--- src/rtl/booth_mult_seq.sv ---
// -----------------------------------------------------------------------------
// booth_mult_seq
//   Sequential radix-2 Booth multiplier. Computes the full 2*WIDTH-bit product
//   of two WIDTH-bit operands, one add/subtract-and-shift step per clock.
//   A per-operation mode selects signed (two's complement) or unsigned.
//   Both operands are widened by one bit, so one signed Booth core serves
//   both modes. The widening bit is the operand MSB when signed and 0 when
//   unsigned. Start-to-done latency is WIDTH+2 clocks. A start presented in
//   the done cycle is accepted immediately.
//
// Ports
//   clk_i        rising-edge clock
//   rst_i        synchronous active-high reset (abandons any operation)
//   start_i      request a multiply; sampled whenever not busy
//   is_signed_i  1 = operands are two's complement, 0 = unsigned
//   a_i          multiplicand (latched on acceptance)
//   b_i          multiplier (latched on acceptance)
//   busy_o       high while an operation is in progress
//   done_o       one-cycle pulse when product_o has just been updated
//   product_o    result; holds until the next done or reset
// -----------------------------------------------------------------------------
module booth_mult_seq #(
  parameter int WIDTH = 8
) (
  input  logic                 clk_i,
  input  logic                 rst_i,
  input  logic                 start_i,
  input  logic                 is_signed_i,
  input  logic [WIDTH-1:0]     a_i,
  input  logic [WIDTH-1:0]     b_i,
  output logic                 busy_o,
  output logic                 done_o,
  output logic [2*WIDTH-1:0]   product_o
);

  localparam int EW = WIDTH + 1;           // extended operand width
  localparam int AW = WIDTH + 2;           // accumulator width
  localparam int CW = $clog2(WIDTH + 2);   // iteration counter width

  typedef enum logic [1:0] {
    ST_IDLE = 2'b00,
    ST_CALC = 2'b01,
    ST_DONE = 2'b10
  } state_e;

  // Widen an operand by one bit so that unsigned values stay positive
  // inside the signed Booth datapath.
  function automatic logic [EW-1:0] extend_op(input logic [WIDTH-1:0] v,
                                              input logic             sgn);
    return {sgn & v[WIDTH-1], v};
  endfunction

  state_e               state_q, state_d;
  logic [AW-1:0]        acc_q, acc_d;
  logic [EW-1:0]        q_q, q_d;
  logic                 q1_q, q1_d;
  logic [EW-1:0]        mcand_q, mcand_d;
  logic [CW-1:0]        cnt_q, cnt_d;
  logic                 busy_q, busy_d;
  logic                 done_q, done_d;
  logic [2*WIDTH-1:0]   prod_q, prod_d;

  logic [AW-1:0]        mcand_wide_s;
  logic [AW-1:0]        sum_s;
  logic [AW-1:0]        shift_acc_s;
  logic [EW-1:0]        shift_q_s;
  logic                 shift_q1_s;
  logic [CW-1:0]        cnt_dec_s;
  logic [AW+EW-1:0]     full_s;

  // One Booth step: add/subtract per {Q[0],Q_1}, then arithmetic right shift.
  always_comb begin
    mcand_wide_s = {mcand_q[EW-1], mcand_q};
    case ({q_q[0], q1_q})
      2'b01:   sum_s = acc_q + mcand_wide_s;
      2'b10:   sum_s = acc_q - mcand_wide_s;
      default: sum_s = acc_q;
    endcase
    shift_acc_s = {sum_s[AW-1], sum_s[AW-1:1]};
    shift_q_s   = {sum_s[0], q_q[EW-1:1]};
    shift_q1_s  = q_q[0];
    cnt_dec_s   = cnt_q - {{(CW-1){1'b0}}, 1'b1};
    // {ACC,Q} after the step holds the exact (W+1)x(W+1) product; the low
    // 2*WIDTH bits are the result for both modes.
    full_s      = {shift_acc_s, shift_q_s};
  end

  // Next-state and datapath control; busy/done are computed one cycle ahead
  // so that they leave the block as plain registers.
  always_comb begin
    state_d = state_q;
    acc_d   = acc_q;
    q_d     = q_q;
    q1_d    = q1_q;
    mcand_d = mcand_q;
    cnt_d   = cnt_q;
    busy_d  = 1'b0;
    done_d  = 1'b0;
    prod_d  = prod_q;
    case (state_q)
      ST_IDLE, ST_DONE: begin
        if (start_i) begin
          state_d = ST_CALC;
          acc_d   = {AW{1'b0}};
          q_d     = extend_op(b_i, is_signed_i);
          q1_d    = 1'b0;
          mcand_d = extend_op(a_i, is_signed_i);
          cnt_d   = CW'(WIDTH + 1);
          busy_d  = 1'b1;
        end else begin
          state_d = ST_IDLE;
        end
      end
      ST_CALC: begin
        acc_d = shift_acc_s;
        q_d   = shift_q_s;
        q1_d  = shift_q1_s;
        cnt_d = cnt_dec_s;
        if (cnt_dec_s == {CW{1'b0}}) begin
          state_d = ST_DONE;
          done_d  = 1'b1;
          prod_d  = full_s[2*WIDTH-1:0];
        end else begin
          busy_d  = 1'b1;
        end
      end
      default: begin
        state_d = ST_IDLE;
      end
    endcase
  end

  // State, datapath and output registers with synchronous reset.
  always_ff @(posedge clk_i) begin
    if (rst_i) begin
      state_q <= ST_IDLE;
      acc_q   <= {AW{1'b0}};
      q_q     <= {EW{1'b0}};
      q1_q    <= 1'b0;
      mcand_q <= {EW{1'b0}};
      cnt_q   <= {CW{1'b0}};
      busy_q  <= 1'b0;
      done_q  <= 1'b0;
      prod_q  <= {(2*WIDTH){1'b0}};
    end else begin
      state_q <= state_d;
      acc_q   <= acc_d;
      q_q     <= q_d;
      q1_q    <= q1_d;
      mcand_q <= mcand_d;
      cnt_q   <= cnt_d;
      busy_q  <= busy_d;
      done_q  <= done_d;
      prod_q  <= prod_d;
    end
  end

  assign busy_o    = busy_q;
  assign done_o    = done_q;
  assign product_o = prod_q;

endmodule

--- config.mk ---
export PLATFORM = ihp-sg13g2
export DESIGN_NAME = booth_mult_seq
export DESIGN_NICKNAME = d
export VERILOG_FILES = /design/src/rtl/booth_mult_seq.sv
export SDC_FILE = /design/constraint.sdc
export NUM_CORES = 1
export LEC_CHECK = 0
export BUFFER_PORTS_ARGS = -buffer_cell sg13g2_buf_2
export CORE_MARGIN = 20
export CORE_UTILIZATION = 65
export CTS_BUF_LIST = sg13g2_buf_8
export DETAILED_ROUTE_END_ITERATION = 8
export PLACE_DENSITY = 0.95
export SETUP_SLACK_MARGIN = 0.2
export SLEW_MARGIN = 5
export SYNTH_ARGS = -nofsm -noshare
export SYNTH_HDL_FRONTEND = slang
export SYNTH_SLANG_ARGS = --single-unit
export TNS_END_PERCENT = 30
--- constraint.sdc ---
create_clock -name clk_i -period 4.3 [get_ports clk_i]
set_input_delay 0.645 -clock clk_i [delete_from_list [all_inputs] [get_ports clk_i]]
set_output_delay 0.645 -clock clk_i [all_outputs]
set_load 0.03 [all_outputs]
# == After elaboration in Yosys (flattened, before gate mapping) ==
# Cells that the tools add are included.
# classes
n_addsub,3
eq_ne,6
n_mux,16
bitwise,3
n_reduce_logical,8
# ops
cell,count
$pmux 10 s2,2
$pmux 9 s2,1
$add 10x10->10,1
$mux 10,1
$sub 10x10->10,1
$mux 9,1
$pmux 4 s2,1
$reduce_and 2->1,3
$mux 1,5
$eq 2x1->1 const B,2
$eq 2x2->1 const B,2
$logic_not 4->1,1
$mux 4,1
$ne 2x2->1 const B,2
$pmux 1 s2,2
$pmux 2 s2,1
$reduce_or 2->1,2
$sub 4x1->4 const B,1
$and 1x1->1,2
$logic_not 2->1,1
$mux 2,1
$reduce_bool 2->1,1
$not 1->1,1
# totals
regBits,53
in_bits,20
output_inout_bits,18
wordCells,45

# == Longest topological paths before layout ==
# Gate-level depths: netlist of run 1.
# logic_depth
word_depth,4
depth_mapped,13
depth_no_buf,11

# == Least setup slack after synthesis of run 1 ==
# OpenSTA, ideal clock, no wires.
# synth_path
kind,reg-to-reg
start,reg q_q[0]
end,reg acc_q[6]
setup_ns,0.121
arrival_ns,1.752
required_time_ns,4.179
setup_slack_ns,2.427
path_stages_with_launch,13
n_path_buf,1
period_less_slack_ns,1.873
cell_sequence,dfrbpq_1 -> nor2b_2 -> buf_8 -> mux2_1 -> o21ai_1 -> a22oi_1 -> nand4_1 -> o21ai_1 -> a21oi_2 -> o21ai_1 -> nand3_1 -> or4_1 -> nand3_1
# synth_between
elab_chain_len,3
word_cells_on_any_way,4
cone_classes,eq/ne (2); mux (2)
# synth_lines
item,line,source
from (decl),55,"logic [EW-1:0] q_q, q_d;"
from (signal assigned),138,q_q <= {EW{1'b0}};
from (signal assigned),148,q_q <= q_d;
$eq 2x2->1 or $eq 2x1->1 (tied branches),74,"case ({q_q[0], q1_q})"
$pmux 10 s2 (*),74,
$pmux 10 s2 (*),100,case (state_q)
to (signal assigned),137,acc_q <= {AW{1'b0}};
to (decl),54,"logic [AW-1:0] acc_q, acc_d;"
# Mark *: on every way between the ends. The rest lies on a longest branch, timed or not.
# A chain may end at the register's enable or synchronous reset.

# == Worst setup path after layout of run 1 ==
# layout_path
start,reg mcand_q[1]
end,reg acc_q[6]
# layout_between
elab_chain_len,3
word_cells_on_any_way,4
cone_classes,add/sub (2); mux (2)
# layout_lines
item,line,source
from (decl),57,"logic [EW-1:0] mcand_q, mcand_d;"
from (signal assigned),140,mcand_q <= {EW{1'b0}};
from (signal assigned),150,mcand_q <= mcand_d;
$sub 10x10->10 or $add 10x10->10 (tied branches),"76, 75",
$pmux 10 s2 (*),74,
$pmux 10 s2 (*),100,
# Marks and branches as above.

==> results of run 1 <==
==> logic make-up (layout without fill, tap and decap cells) <==
family / Yosys count / after routing / share of synthesized area [%]
AO/OA/AOI/OAI: 98 / 98 / 16.9
buffers and inverters: 40 / 93 / 5.16
other: 1 / 52 / 0.127
flip-flops: 52 / 52 / 44.4
multiplexers: 3 / 3 / 0.949
AND/OR/NAND/NOR: 187 / 187 / 27.9
XOR/XNOR: 18 / 18 / 4.56
==> Yosys cell counts <==
library cell / number
dfrbpq_1: 52
nor2b_1: 10
or4_1: 2
a21oi_2: 1
nand3_1: 17
nor3_1: 7
xnor2_1: 12
nand3b_1: 4
nand2_1: 55
inv_1: 14
a221oi_1: 5
nand2b_1: 4
or3_1: 1
nor2b_2: 1
a21oi_1: 47
buf_8: 1
and3_1: 5
a21o_1: 4
and2_1: 13
buf_4: 2
nor2_1: 43
xor2_1: 6
tiehi: 1
or2_1: 11
nor4_1: 4
nand4_1: 9
a22oi_1: 18
o21ai_1: 23
mux2_1: 3
buf_1: 23
nand2b_2: 1
==> power breakdown <==
group          switching, W  total, W  internal (W)
registers         0.0000118  0.000694      0.000682
clock network      0.000123  0.000280      0.000157
logic              0.000101  0.000162     0.0000603
total              0.000236   0.00114      0.000900
==> through the flow <==
step | hold WS (ns) | cell area, sq um
after floorplan | 0.284 | 6100
after global placement | 0.286 | 6430
after detailed placement | 0.294 | 6430
after CTS | 0.303 | 6660
after global routing | 0.321 | 6660
final | 0.301 | 6660
==> final timing paths <==
kind                            slack (ns)                   endpoint                 startpoint  cells past startpoint
worst max-delay path                  2.02      acc_q[6]$_SDFFE_PP0P_    mcand_q[1]$_SDFFE_PP0P_                     12
worst min-delay path                  0.30  product_o[2]$_SDFFE_PP0P_  product_o[2]$_SDFFE_PP0P_                      2
worst max register to register        2.02      acc_q[6]$_SDFFE_PP0P_    mcand_q[1]$_SDFFE_PP0P_                     12
worst min register to register        0.30  product_o[2]$_SDFFE_PP0P_  product_o[2]$_SDFFE_PP0P_                      2
==> final cells by class <==
cell class / count / area (sq um)
clock inverters: 4 / 21.8
tie cells: 52 / 377
inverters: 14 / 76.2
flip-flops and latches: 52 / 2550
clock buffers: 9 / 212
repair buffers: 66 / 546
multi-input cells: 306 / 2880
fillers: 383 / 1830
==> flip-flops by register name, indices dropped and copies added, names as in the netlist <==
| register | cells |
|---|---|
| acc_q | 9 |
| busy_o | 1 |
| cnt_q | 4 |
| done_o | 1 |
| mcand_q | 9 |
| product_o | 16 |
| q1_q | 1 |
| q_q | 9 |
| state_q | 2 |
==> worst register-to-register path: stages, from the launching register on <==
cell,delay (ns)
dfrbpq_1,0.21
buf_1,0.16
nor2b_1,0.14
mux2_1,0.12
o21ai_1,0.15
a22oi_1,0.12
nand4_1,0.24
o21ai_1,0.27
a21oi_2,0.13
o21ai_1,0.20
nand3_1,0.19
or4_1,0.20
nand3_1,0.05
==> routing by layer <==
layer	GRT usage [%]	part of all wire [%]	vias up	wire, microns
Metal1	-	-	1568	-
Metal2	24.8	55	1330	6080
Metal3	11.8	39	130	4300
Metal4	0.294	6.4	0	711
Metal5	0	0	-	0
==> flow_metrics.tcl, run 1 <==
set metrics [dict create \
    clock-sinks 52 \
    drive_gt1_share_pct 9.74 \
    well_tap_count 0 \
    dpl.cell_count 490 \
    h-tree-depth 3 \
    num_rows 24 \
    via_per_inst 6.02 \
    die-area_sq_um 17900 \
    slew_headroom_pct 85.5 \
    drv_fanout 0 \
    core_sq_um 8490 \
    detail-route-antenna-nets 0 \
    dr.pass1.iters 4 \
    die_h_microns 134 \
    max_freq_mhz 438 \
    synthTopCellsByArea "dfrbpq_1 (44%), a21oi_1 (7.4%), nand2_1 (7.0%)" \
    cp_data_arrival_time_ns 2.34 \
    critical_path_buf_inv_count 1 \
    wl_microns 11100 \
    p_leak_nw 146 \
    ys_seq_area_share_pct 44.4 \
    layout_commonest_cell "nand2_1" \
    grt_pass1_wl_microns 17800 \
    io_buffers 37 \
    insertion_delay_ns 0.18 \
    post-place-ws_ns 2.05 \
    fin_skew_ns 0.00385 \
    critPathKind "reg2reg" \
    synth_cell_types 31 \
    layout_common_cells "nand2_1 (55), dfrbpq_1 (52), tiehi (52)" \
    postLayoutCoreUtil_pct 78.5 \
    path_cells "buf_1 -> nor2b_1 -> mux2_1 -> o21ai_1 -> a22oi_1 -> nand4_1 -> o21ai_1 -> a21oi_2 -> o21ai_1 -> nand3_1 -> or4_1 -> nand3_1" \
    dp_hpwl_microns 8670 \
    clockRootBuffer "buf_8" \
    power_density_nw_per_um2 170 \
    tritoncts "built" \
    irDropWorstVdd_mv 1.76 \
    drv_cap 0 \
    grt_pass1_vias 2913 \
    startpoint_type "flop" \
    fin_crit_ns 2.28 \
    tns_ns 0 \
    setup_viol 0 \
    synth-seq-cells 52 \
    start_util_pct 67.5 \
    slowest_stage "o21ai_1" \
    crit_required_ns 4.35 \
    fin_cells 503 \
    hold_path_class "reg2reg" \
    die_w_microns 134 \
    gr-total-overflow 0 \
    totalPowerFinal_w 0.00114 \
    path_delay_family "compound AO/OA/AOI/OAI gates" \
    tightestPinTransition_ns 0.365 \
    antenna_found_initial 0 \
    cp_max_fo 8 \
    synth_warnings 1 \
    status "completed" \
    grt_max_degree 9 \
    drc 0 \
    setup_slack_ns 2.02 \
    gp_congestion 0.491 \
    cts.path.max_buffers 2 \
    io_pins 38 \
    grtUsageTotal_pct 8.79 \
    syn_avg_cell_area_sq_um 14.4 \
    synth_cells 399 \
    path_clk_slew_ns 0.03 \
    hold_buffers 0 \
    ctsResizeCount 0 \
    drt_iter0_drc 330 \
    finalHoldViolCount 0 \
    diodes 0 \
    fin_nets 521 \
    max_stage_delay_ns 0.27 \
    crit_top_cell "o21ai_1" \
    post_drt_wl_per_cell_microns 22.0 \
    cts_made_buffers 9 \
    cts_setup_buffers 0 \
    grt_setup_unrepaired "no" \
    end_kind "flop" \
    yosys.area.top_type_share_pct 44.4 \
    min_period_over_period_pct 53.1 \
    layout-area-overhead-vs-synth_pct 16.2 \
    drv_slew 0 \
    num_vias 3028 \
    synth_area_sq_um 5730 \
    yosysTopAreaCell "dfrbpq_1" \
]
No activity file was read; power rests on OpenSTA's default activity.
==> inputs of run 2 (changes only) <==
--- a/config.mk
+++ b/config.mk
@@ -7,10 +7,10 @@
 export LEC_CHECK = 0
 export BUFFER_PORTS_ARGS = -buffer_cell sg13g2_buf_2
 export CORE_MARGIN = 20
-export CORE_UTILIZATION = 65
+export CORE_UTILIZATION = 54
 export CTS_BUF_LIST = sg13g2_buf_8
 export DETAILED_ROUTE_END_ITERATION = 8
-export PLACE_DENSITY = 0.95
+export PLACE_DENSITY = 0.89
 export SETUP_SLACK_MARGIN = 0.2
 export SLEW_MARGIN = 5
 export SYNTH_ARGS = -nofsm -noshare
==> constraint.sdc (replaced) <==
create_clock -name clk_i -period 1.9 [get_ports clk_i]
set_input_delay 0.285 -clock clk_i [delete_from_list [all_inputs] [get_ports clk_i]]
set_output_delay 0.285 -clock clk_i [all_outputs]
set_load 0.03 [all_outputs]
==> run 2 against run 1 <==
Critical endpoint unchanged; critical path depth down 1; first-iteration DRC count decreased by 28%; critical path type unchanged; clock skew fell by 0.00059 ns; final cell count is 5.0% higher; total power rose by 130%; the flow now finishes with violations (negative setup slack); global-route usage is 1.0 points lower; sequential power is 130% higher; register-to-register slack lost 2.1 ns.
==> flow_metrics.tcl, run 2 (synthesized netlist as in run 1, its figures left out) <==
set metrics [dict create \
    status "finished with violations" \
    violations "negative setup slack" \
    layout_commonest_cell "nand2_1" \
    power_density_nw_per_um2 378 \
    cp_max_fo 5 \
    die_w_microns 143 \
    cts_made_buffers 9 \
    clock-sinks 52 \
    fin_nets 546 \
    drt_iter0_drc 239 \
    post-place-ws_ns -0.0262 \
    detail-route-antenna-nets 0 \
    start_util_pct 56.8 \
    h-tree-depth 3 \
    gr-total-overflow 0 \
    rr_startpoint "q_q[0]$_SDFFE_PP0P_" \
    hold_depth 3 \
    via_per_inst 5.92 \
    grt_pass1_vias 2960 \
    wl_microns 11400 \
    reg2reg_depth 11 \
    dr.pass1.iters 4 \
    slew_headroom_pct 87.4 \
    hold_buffers 0 \
    path_clk_slew_ns 0.03 \
    end_kind "flop" \
    insertion_delay_ns 0.18 \
    gp_congestion 0.473 \
    setup_slack_ns -0.0492 \
    fin_crit_ns 1.95 \
    irDropWorstVdd_mv 5.08 \
    p_leak_nw 233 \
    drive_gt1_share_pct 12.7 \
    num_rows 26 \
    grt_max_degree 9 \
    cts.path.max_buffers 2 \
    drc 0 \
    drv_fanout 0 \
    io_buffers 37 \
    min_to "mcand_q[3]$_SDFFE_PP0P_" \
    grt_pass1_wl_microns 18100 \
    diodes 0 \
    fin_skew_ns 0.00326 \
    layout_common_cells "nand2_1 (54), tiehi (52), dfrbpq_1 (49), buf_1 (49)" \
    num_vias 3124 \
    largest_reg_flops 16 \
    clockPowerShare_pct 24.4 \
    drv_cap 0 \
    startpoint_type "flop" \
    power.internal_w 0.00206 \
    post_drt_wl_per_cell_microns 21.5 \
    min_period_over_period_pct 103 \
    setup_viol 6 \
    hold_start "a_i[3]" \
    tightestPinTransition_ns 0.317 \
    clockRootBuffer "buf_8" \
    totalPowerFinal_w 0.00261 \
    dp_hpwl_microns 8780 \
    cp_data_arrival_time_ns 2.01 \
    grt_setup_unrepaired "yes" \
    wl_metal3_microns 4260 \
    finalHoldViolCount 0 \
    critPathLaunch "q_q[0]$_SDFFE_PP0P_" \
    power_frac_seq_pct 60.3 \
    dr_wl_metal4_microns 510 \
    grtUsageTotal_pct 7.75 \
    max_freq_mhz 513 \
    p_sw_share_pct 21.0 \
    final_area_sq_um 6910 \
    wl_metal2_microns 6600 \
    hold_path_class "in2reg" \
    timing.rr.end "acc_q[6]$_SDFFE_PP0P_" \
    die-area_sq_um 20500 \
    crit_required_ns 1.96 \
    dpl.cell_count 511 \
    well_tap_count 0 \
    critPathKind "reg2reg" \
    p_sw_w 0.000547 \
    postLayoutCoreUtil_pct 68.4 \
    comb_power_share_pct 15.4 \
    tritoncts "built" \
    core_sq_um 10100 \
    drv_slew 0 \
    place_area_sq_um 6590 \
    r2r_slack_ns -0.05 \
    io_pins 38 \
    fin_cells 528 \
    die_h_microns 143 \
    layout-area-overhead-vs-synth_pct 20.5 \
    antenna_found_initial 0 \
]
[run 2: critical path, cell delays in order, from the launching register on]
cell	delay (ns)
dfrbpq_2	0.19
nor2b_2	0.15
mux2_1	0.14
o21ai_1	0.14
a22oi_1	0.11
nand4_1	0.20
o21ai_1	0.22
a21oi_2	0.12
o21ai_1	0.16
nand3_1	0.18
or4_1	0.19
nand3_1	0.05
[run 2: power by group through the flow]
stage / clock network, W / registers [W] / logic, W
global route: 0.000687 / 0.00157 / 0.000441
detailed placement: 0 / 0.00159 / 0.000374
floorplan: 0 / 0.00158 / 0.000271
global placement: 0 / 0.00158 / 0.000361
finish: 0.000635 / 0.00157 / 0.000401
CTS: 0.000646 / 0.00157 / 0.000383
[run 2: through the flow]
stage	setup TNS, ns	hold WS, ns
4_1_cts	-0.0253	0.271
3_3_place_gp	0	0.287
5_1_grt	-1.36	0.267
6_report	-0.219	0.276
3_5_place_dp	-0.0760	0.294
2_1_floorplan	0	0.284
[run 2: repair_timing]
action / CTS / global route
setup buffers: 3 / 1
pin swaps: 13 / 10
resized for setup: 6 / 10
endpoints found under the setup margin: 10 / 12
[run 2: worst max-delay path by stage]
| stage | to | slack [ns] | cells after the start |
|---|---|---|---|
| 6_report | acc_q[6]$_SDFFE_PP0P_ | -0.05 | 11 |
| 5_1_grt | product_o[15]$_SDFFE_PP0P_ | -0.20 | 11 |
| 4_1_cts | product_o[15]$_SDFFE_PP0P_ | -0.009 | 11 |
| 3_5_place_dp | acc_q[6]$_SDFFE_PP0P_ | -0.03 | 12 |
| 3_3_place_gp | product_o[14]$_SDFFE_PP0P_ | 0.06 | 11 |
| 2_1_floorplan | acc_q[6]$_SDFFE_PP0P_ | 0.07 | 12 |
[run 2: per-layer routing]
metal   GRT usage, %  vias up  share of wire [%]
Metal5             0        -                  0
Metal4         0.301        0                4.5
Metal3          10.2      101                 37
Metal2          22.1     1402                 58
Metal1             -     1621                  -
[run 2: area by class of cell]
| type | count | area, sq um |
|---|---|---|
| clock buffer | 9 | 212 |
| clock inverter | 4 | 21.8 |
| fill | 496 | 3190 |
| inverter | 14 | 76.2 |
| multi-input combinational | 306 | 2930 |
| sequential | 52 | 2550 |
| tie | 52 | 377 |
| timing repair buffer | 91 | 737 |
==> inputs of run 3 (changes only) <==
--- a/config.mk
+++ b/config.mk
@@ -10,10 +10,10 @@
 export CORE_UTILIZATION = 54
 export CTS_BUF_LIST = sg13g2_buf_8
 export DETAILED_ROUTE_END_ITERATION = 8
+export GPL_TIMING_DRIVEN = 0
 export PLACE_DENSITY = 0.89
-export SETUP_SLACK_MARGIN = 0.2
+export SETUP_SLACK_MARGIN = 0.15
 export SLEW_MARGIN = 5
 export SYNTH_ARGS = -nofsm -noshare
 export SYNTH_HDL_FRONTEND = slang
 export SYNTH_SLANG_ARGS = --single-unit
-export TNS_END_PERCENT = 30
==> run 3 against run 2 <==
The flow still finishes with violations (negative setup slack); global-route usage is 0.83 points higher; die area unchanged; maximum frequency down 11%; via count grew 6.7%; cell area rose by 5.5%; sequential share of layout area is 1.9 points lower; non-clock buffer count is 32 higher; final cell count rose by 6.1%; clock power is 1% lower; wire length rose by 14%; largest cell class unchanged; largest power group unchanged; highest routed layer is now Metal5.
==> flow_metrics.tcl, run 3 (synthesized netlist as in run 1, its figures left out) <==
set metrics [dict create \
    gp_congestion 0.470 \
    clockRootBuffer "buf_8" \
    reg2reg_depth 16 \
    hold_start "a_i[6]" \
    hold_depth 3 \
    min_period_over_period_pct 115 \
    critPathKind "reg2reg" \
    min_to "mcand_q[6]$_SDFFE_PP0P_" \
    drive_gt1_share_pct 13.6 \
    grt_max_degree 9 \
    dr_wl_metal4_microns 1040 \
    crit_required_ns 1.96 \
    start_util_pct 56.8 \
    layout-area-overhead-vs-synth_pct 27.1 \
    drc 0 \
    grt_pass1_vias 3128 \
    status "finished with violations" \
    cp_max_fo 7 \
    setup_viol 14 \
    largest_reg_flops 16 \
    core_sq_um 10100 \
    diodes 0 \
    finalHoldViolCount 0 \
    via_per_inst 5.95 \
    max_stage_delay_ns 0.25 \
    fillers 459 \
    cts_made_buffers 9 \
    path_clk_slew_ns 0.03 \
    dp_hpwl_microns 9460 \
    tightestPinTransition_ns 0.321 \
    wl_metal2_microns 6890 \
    drt_iter0_drc 313 \
    h-tree-depth 3 \
    num_rows 26 \
    power_density_nw_per_um2 365 \
    violations "negative setup slack" \
    drv_cap 0 \
    drv_slew 0 \
    insertion_delay_ns 0.17 \
    wl_microns 13000 \
    antenna_found_initial 0 \
    hold_path_class "in2reg" \
    grt_pass1_wl_microns 19800 \
    grtUsageTotal_pct 8.58 \
    die_h_microns 143 \
    p_leak_nw 219 \
    rr_startpoint "q_q[0]$_SDFFE_PP0P_" \
    io_buffers 36 \
    startpoint_type "flop" \
    fin_crit_ns 2.19 \
    cp_data_arrival_time_ns 2.25 \
    io_pins 38 \
    gr-total-overflow 0 \
    r2r_slack_ns -0.29 \
    fin_skew_ns 0.00296 \
    path_delay_family "simple AND/OR/NAND/NOR gates" \
    multi_input_area_sq_um 2950 \
    postLayoutCoreUtil_pct 72.2 \
    well_tap_count 0 \
    fin_cells 560 \
    slew_headroom_pct 87.2 \
    final-seq-area_sq_um 2550 \
    crit_top_cell "buf_1" \
    detail-route-antenna-nets 0 \
    fin_nets 578 \
    dr.pass1.iters 5 \
    cts.path.max_buffers 2 \
    die-area_sq_um 20500 \
    irDropWorstVdd_mv 5.50 \
    clock-sinks 52 \
    max_freq_mhz 457 \
    post_drt_wl_per_cell_microns 23.2 \
    slowest_stage "nand4_1" \
    layout_commonest_cell "buf_1" \
    path_cells "buf_1 -> nand2b_2 -> buf_1 -> and3_2 -> nor2_2 -> a22oi_1 -> nand4_1 -> o21ai_1 -> buf_2 -> buf_1 -> buf_2 -> and3_1 -> nor3_2 -> xnor2_1 -> o21ai_1 -> and2_1" \
    timing.rr.end "product_o[13]$_SDFFE_PP0P_" \
    grt_setup_unrepaired "yes" \
    drv_fanout 0 \
    setup_slack_ns -0.289 \
    tritoncts "built" \
    wl_metal3_microns 5040 \
    num_vias 3333 \
    dpl.cell_count 509 \
    layout_common_cells "buf_1 (76), nand2_1 (53), tiehi (52)" \
    die_w_microns 143 \
    critical_path_buf_inv_count 5 \
    end_kind "flop" \
]
-- run 3: timing repair --
action / in CTS / in global routing
resized for setup: 23 / 9
pin swaps: 21 / 18
hold buffers: 0 / 0
setup buffers: 28 / 10
endpoints found under the setup margin: 12 / 17
-- run 3: cell type report --
type / instances / share of cell area [%]
buffer: 26 / 3.14
sequential: 52 / 35.0
timing repair buffer: 97 / 12.0
tie: 52 / 5.18
clock buffer: 9 / 2.91
inverter: 14 / 1.05
clock inverter: 4 / 0.299
multi-input combinational: 306 / 40.4
-- run 3: per-stage QoR --
step	hold slack (ns)	area (sq um)	setup slack [ns]	power, W	TNS, ns
after floorplan	0.284	6110	0.0702	0.00185	0
after global placement	0.286	6430	-0.172	0.00193	-0.894
after detailed placement	0.290	6600	-0.448	0.00196	-3.28
after CTS	0.270	7190	-0.190	0.00264	-1.43
after global routing	0.271	7280	-0.438	0.00275	-4.92
final	0.280	7280	-0.289	0.00266	-3.19
-- run 3: routing by layer --
| metal | track usage [%] | vias up | part of all wire (%) |
|---|---|---|---|
| Metal5 | 0 | - | 0.015 |
| Metal3 | 12.2 | 160 | 39 |
| Metal4 | 0.463 | 2 | 8.0 |
| Metal2 | 23.1 | 1490 | 53 |
| Metal1 | - | 1681 | - |
-- run 3: report_power, final --
group          switching, W  internal (W)  total (W)
Sequential        0.0000245       0.00155    0.00157
Clock              0.000272      0.000355   0.000628
Combinational      0.000273      0.000190   0.000463
-- run 3: worst min-delay path: stages --
cell     delay [ns]
buf_2          0.06
nand2_1        0.03
a21oi_1        0.05
-- run 3: worst max-delay path by stage --
stage                                       start                          to  slack, ns  cells after the start
after CTS                 mcand_q[1]$_SDFFE_PP0P_  product_o[15]$_SDFFE_PP0P_      -0.19                     14
after global routing          q_q[0]$_SDFFE_PP0P_       acc_q[5]$_SDFFE_PP0P_      -0.44                     14
after floorplan               q_q[0]$_SDFFE_PP0P_       acc_q[6]$_SDFFE_PP0P_       0.07                     12
after detailed placement      q_q[0]$_SDFFE_PP0P_       acc_q[5]$_SDFFE_PP0P_      -0.45                     13
after global placement        q_q[0]$_SDFFE_PP0P_  product_o[15]$_SDFFE_PP0P_      -0.17                     12
final                         q_q[0]$_SDFFE_PP0P_  product_o[13]$_SDFFE_PP0P_      -0.29                     16
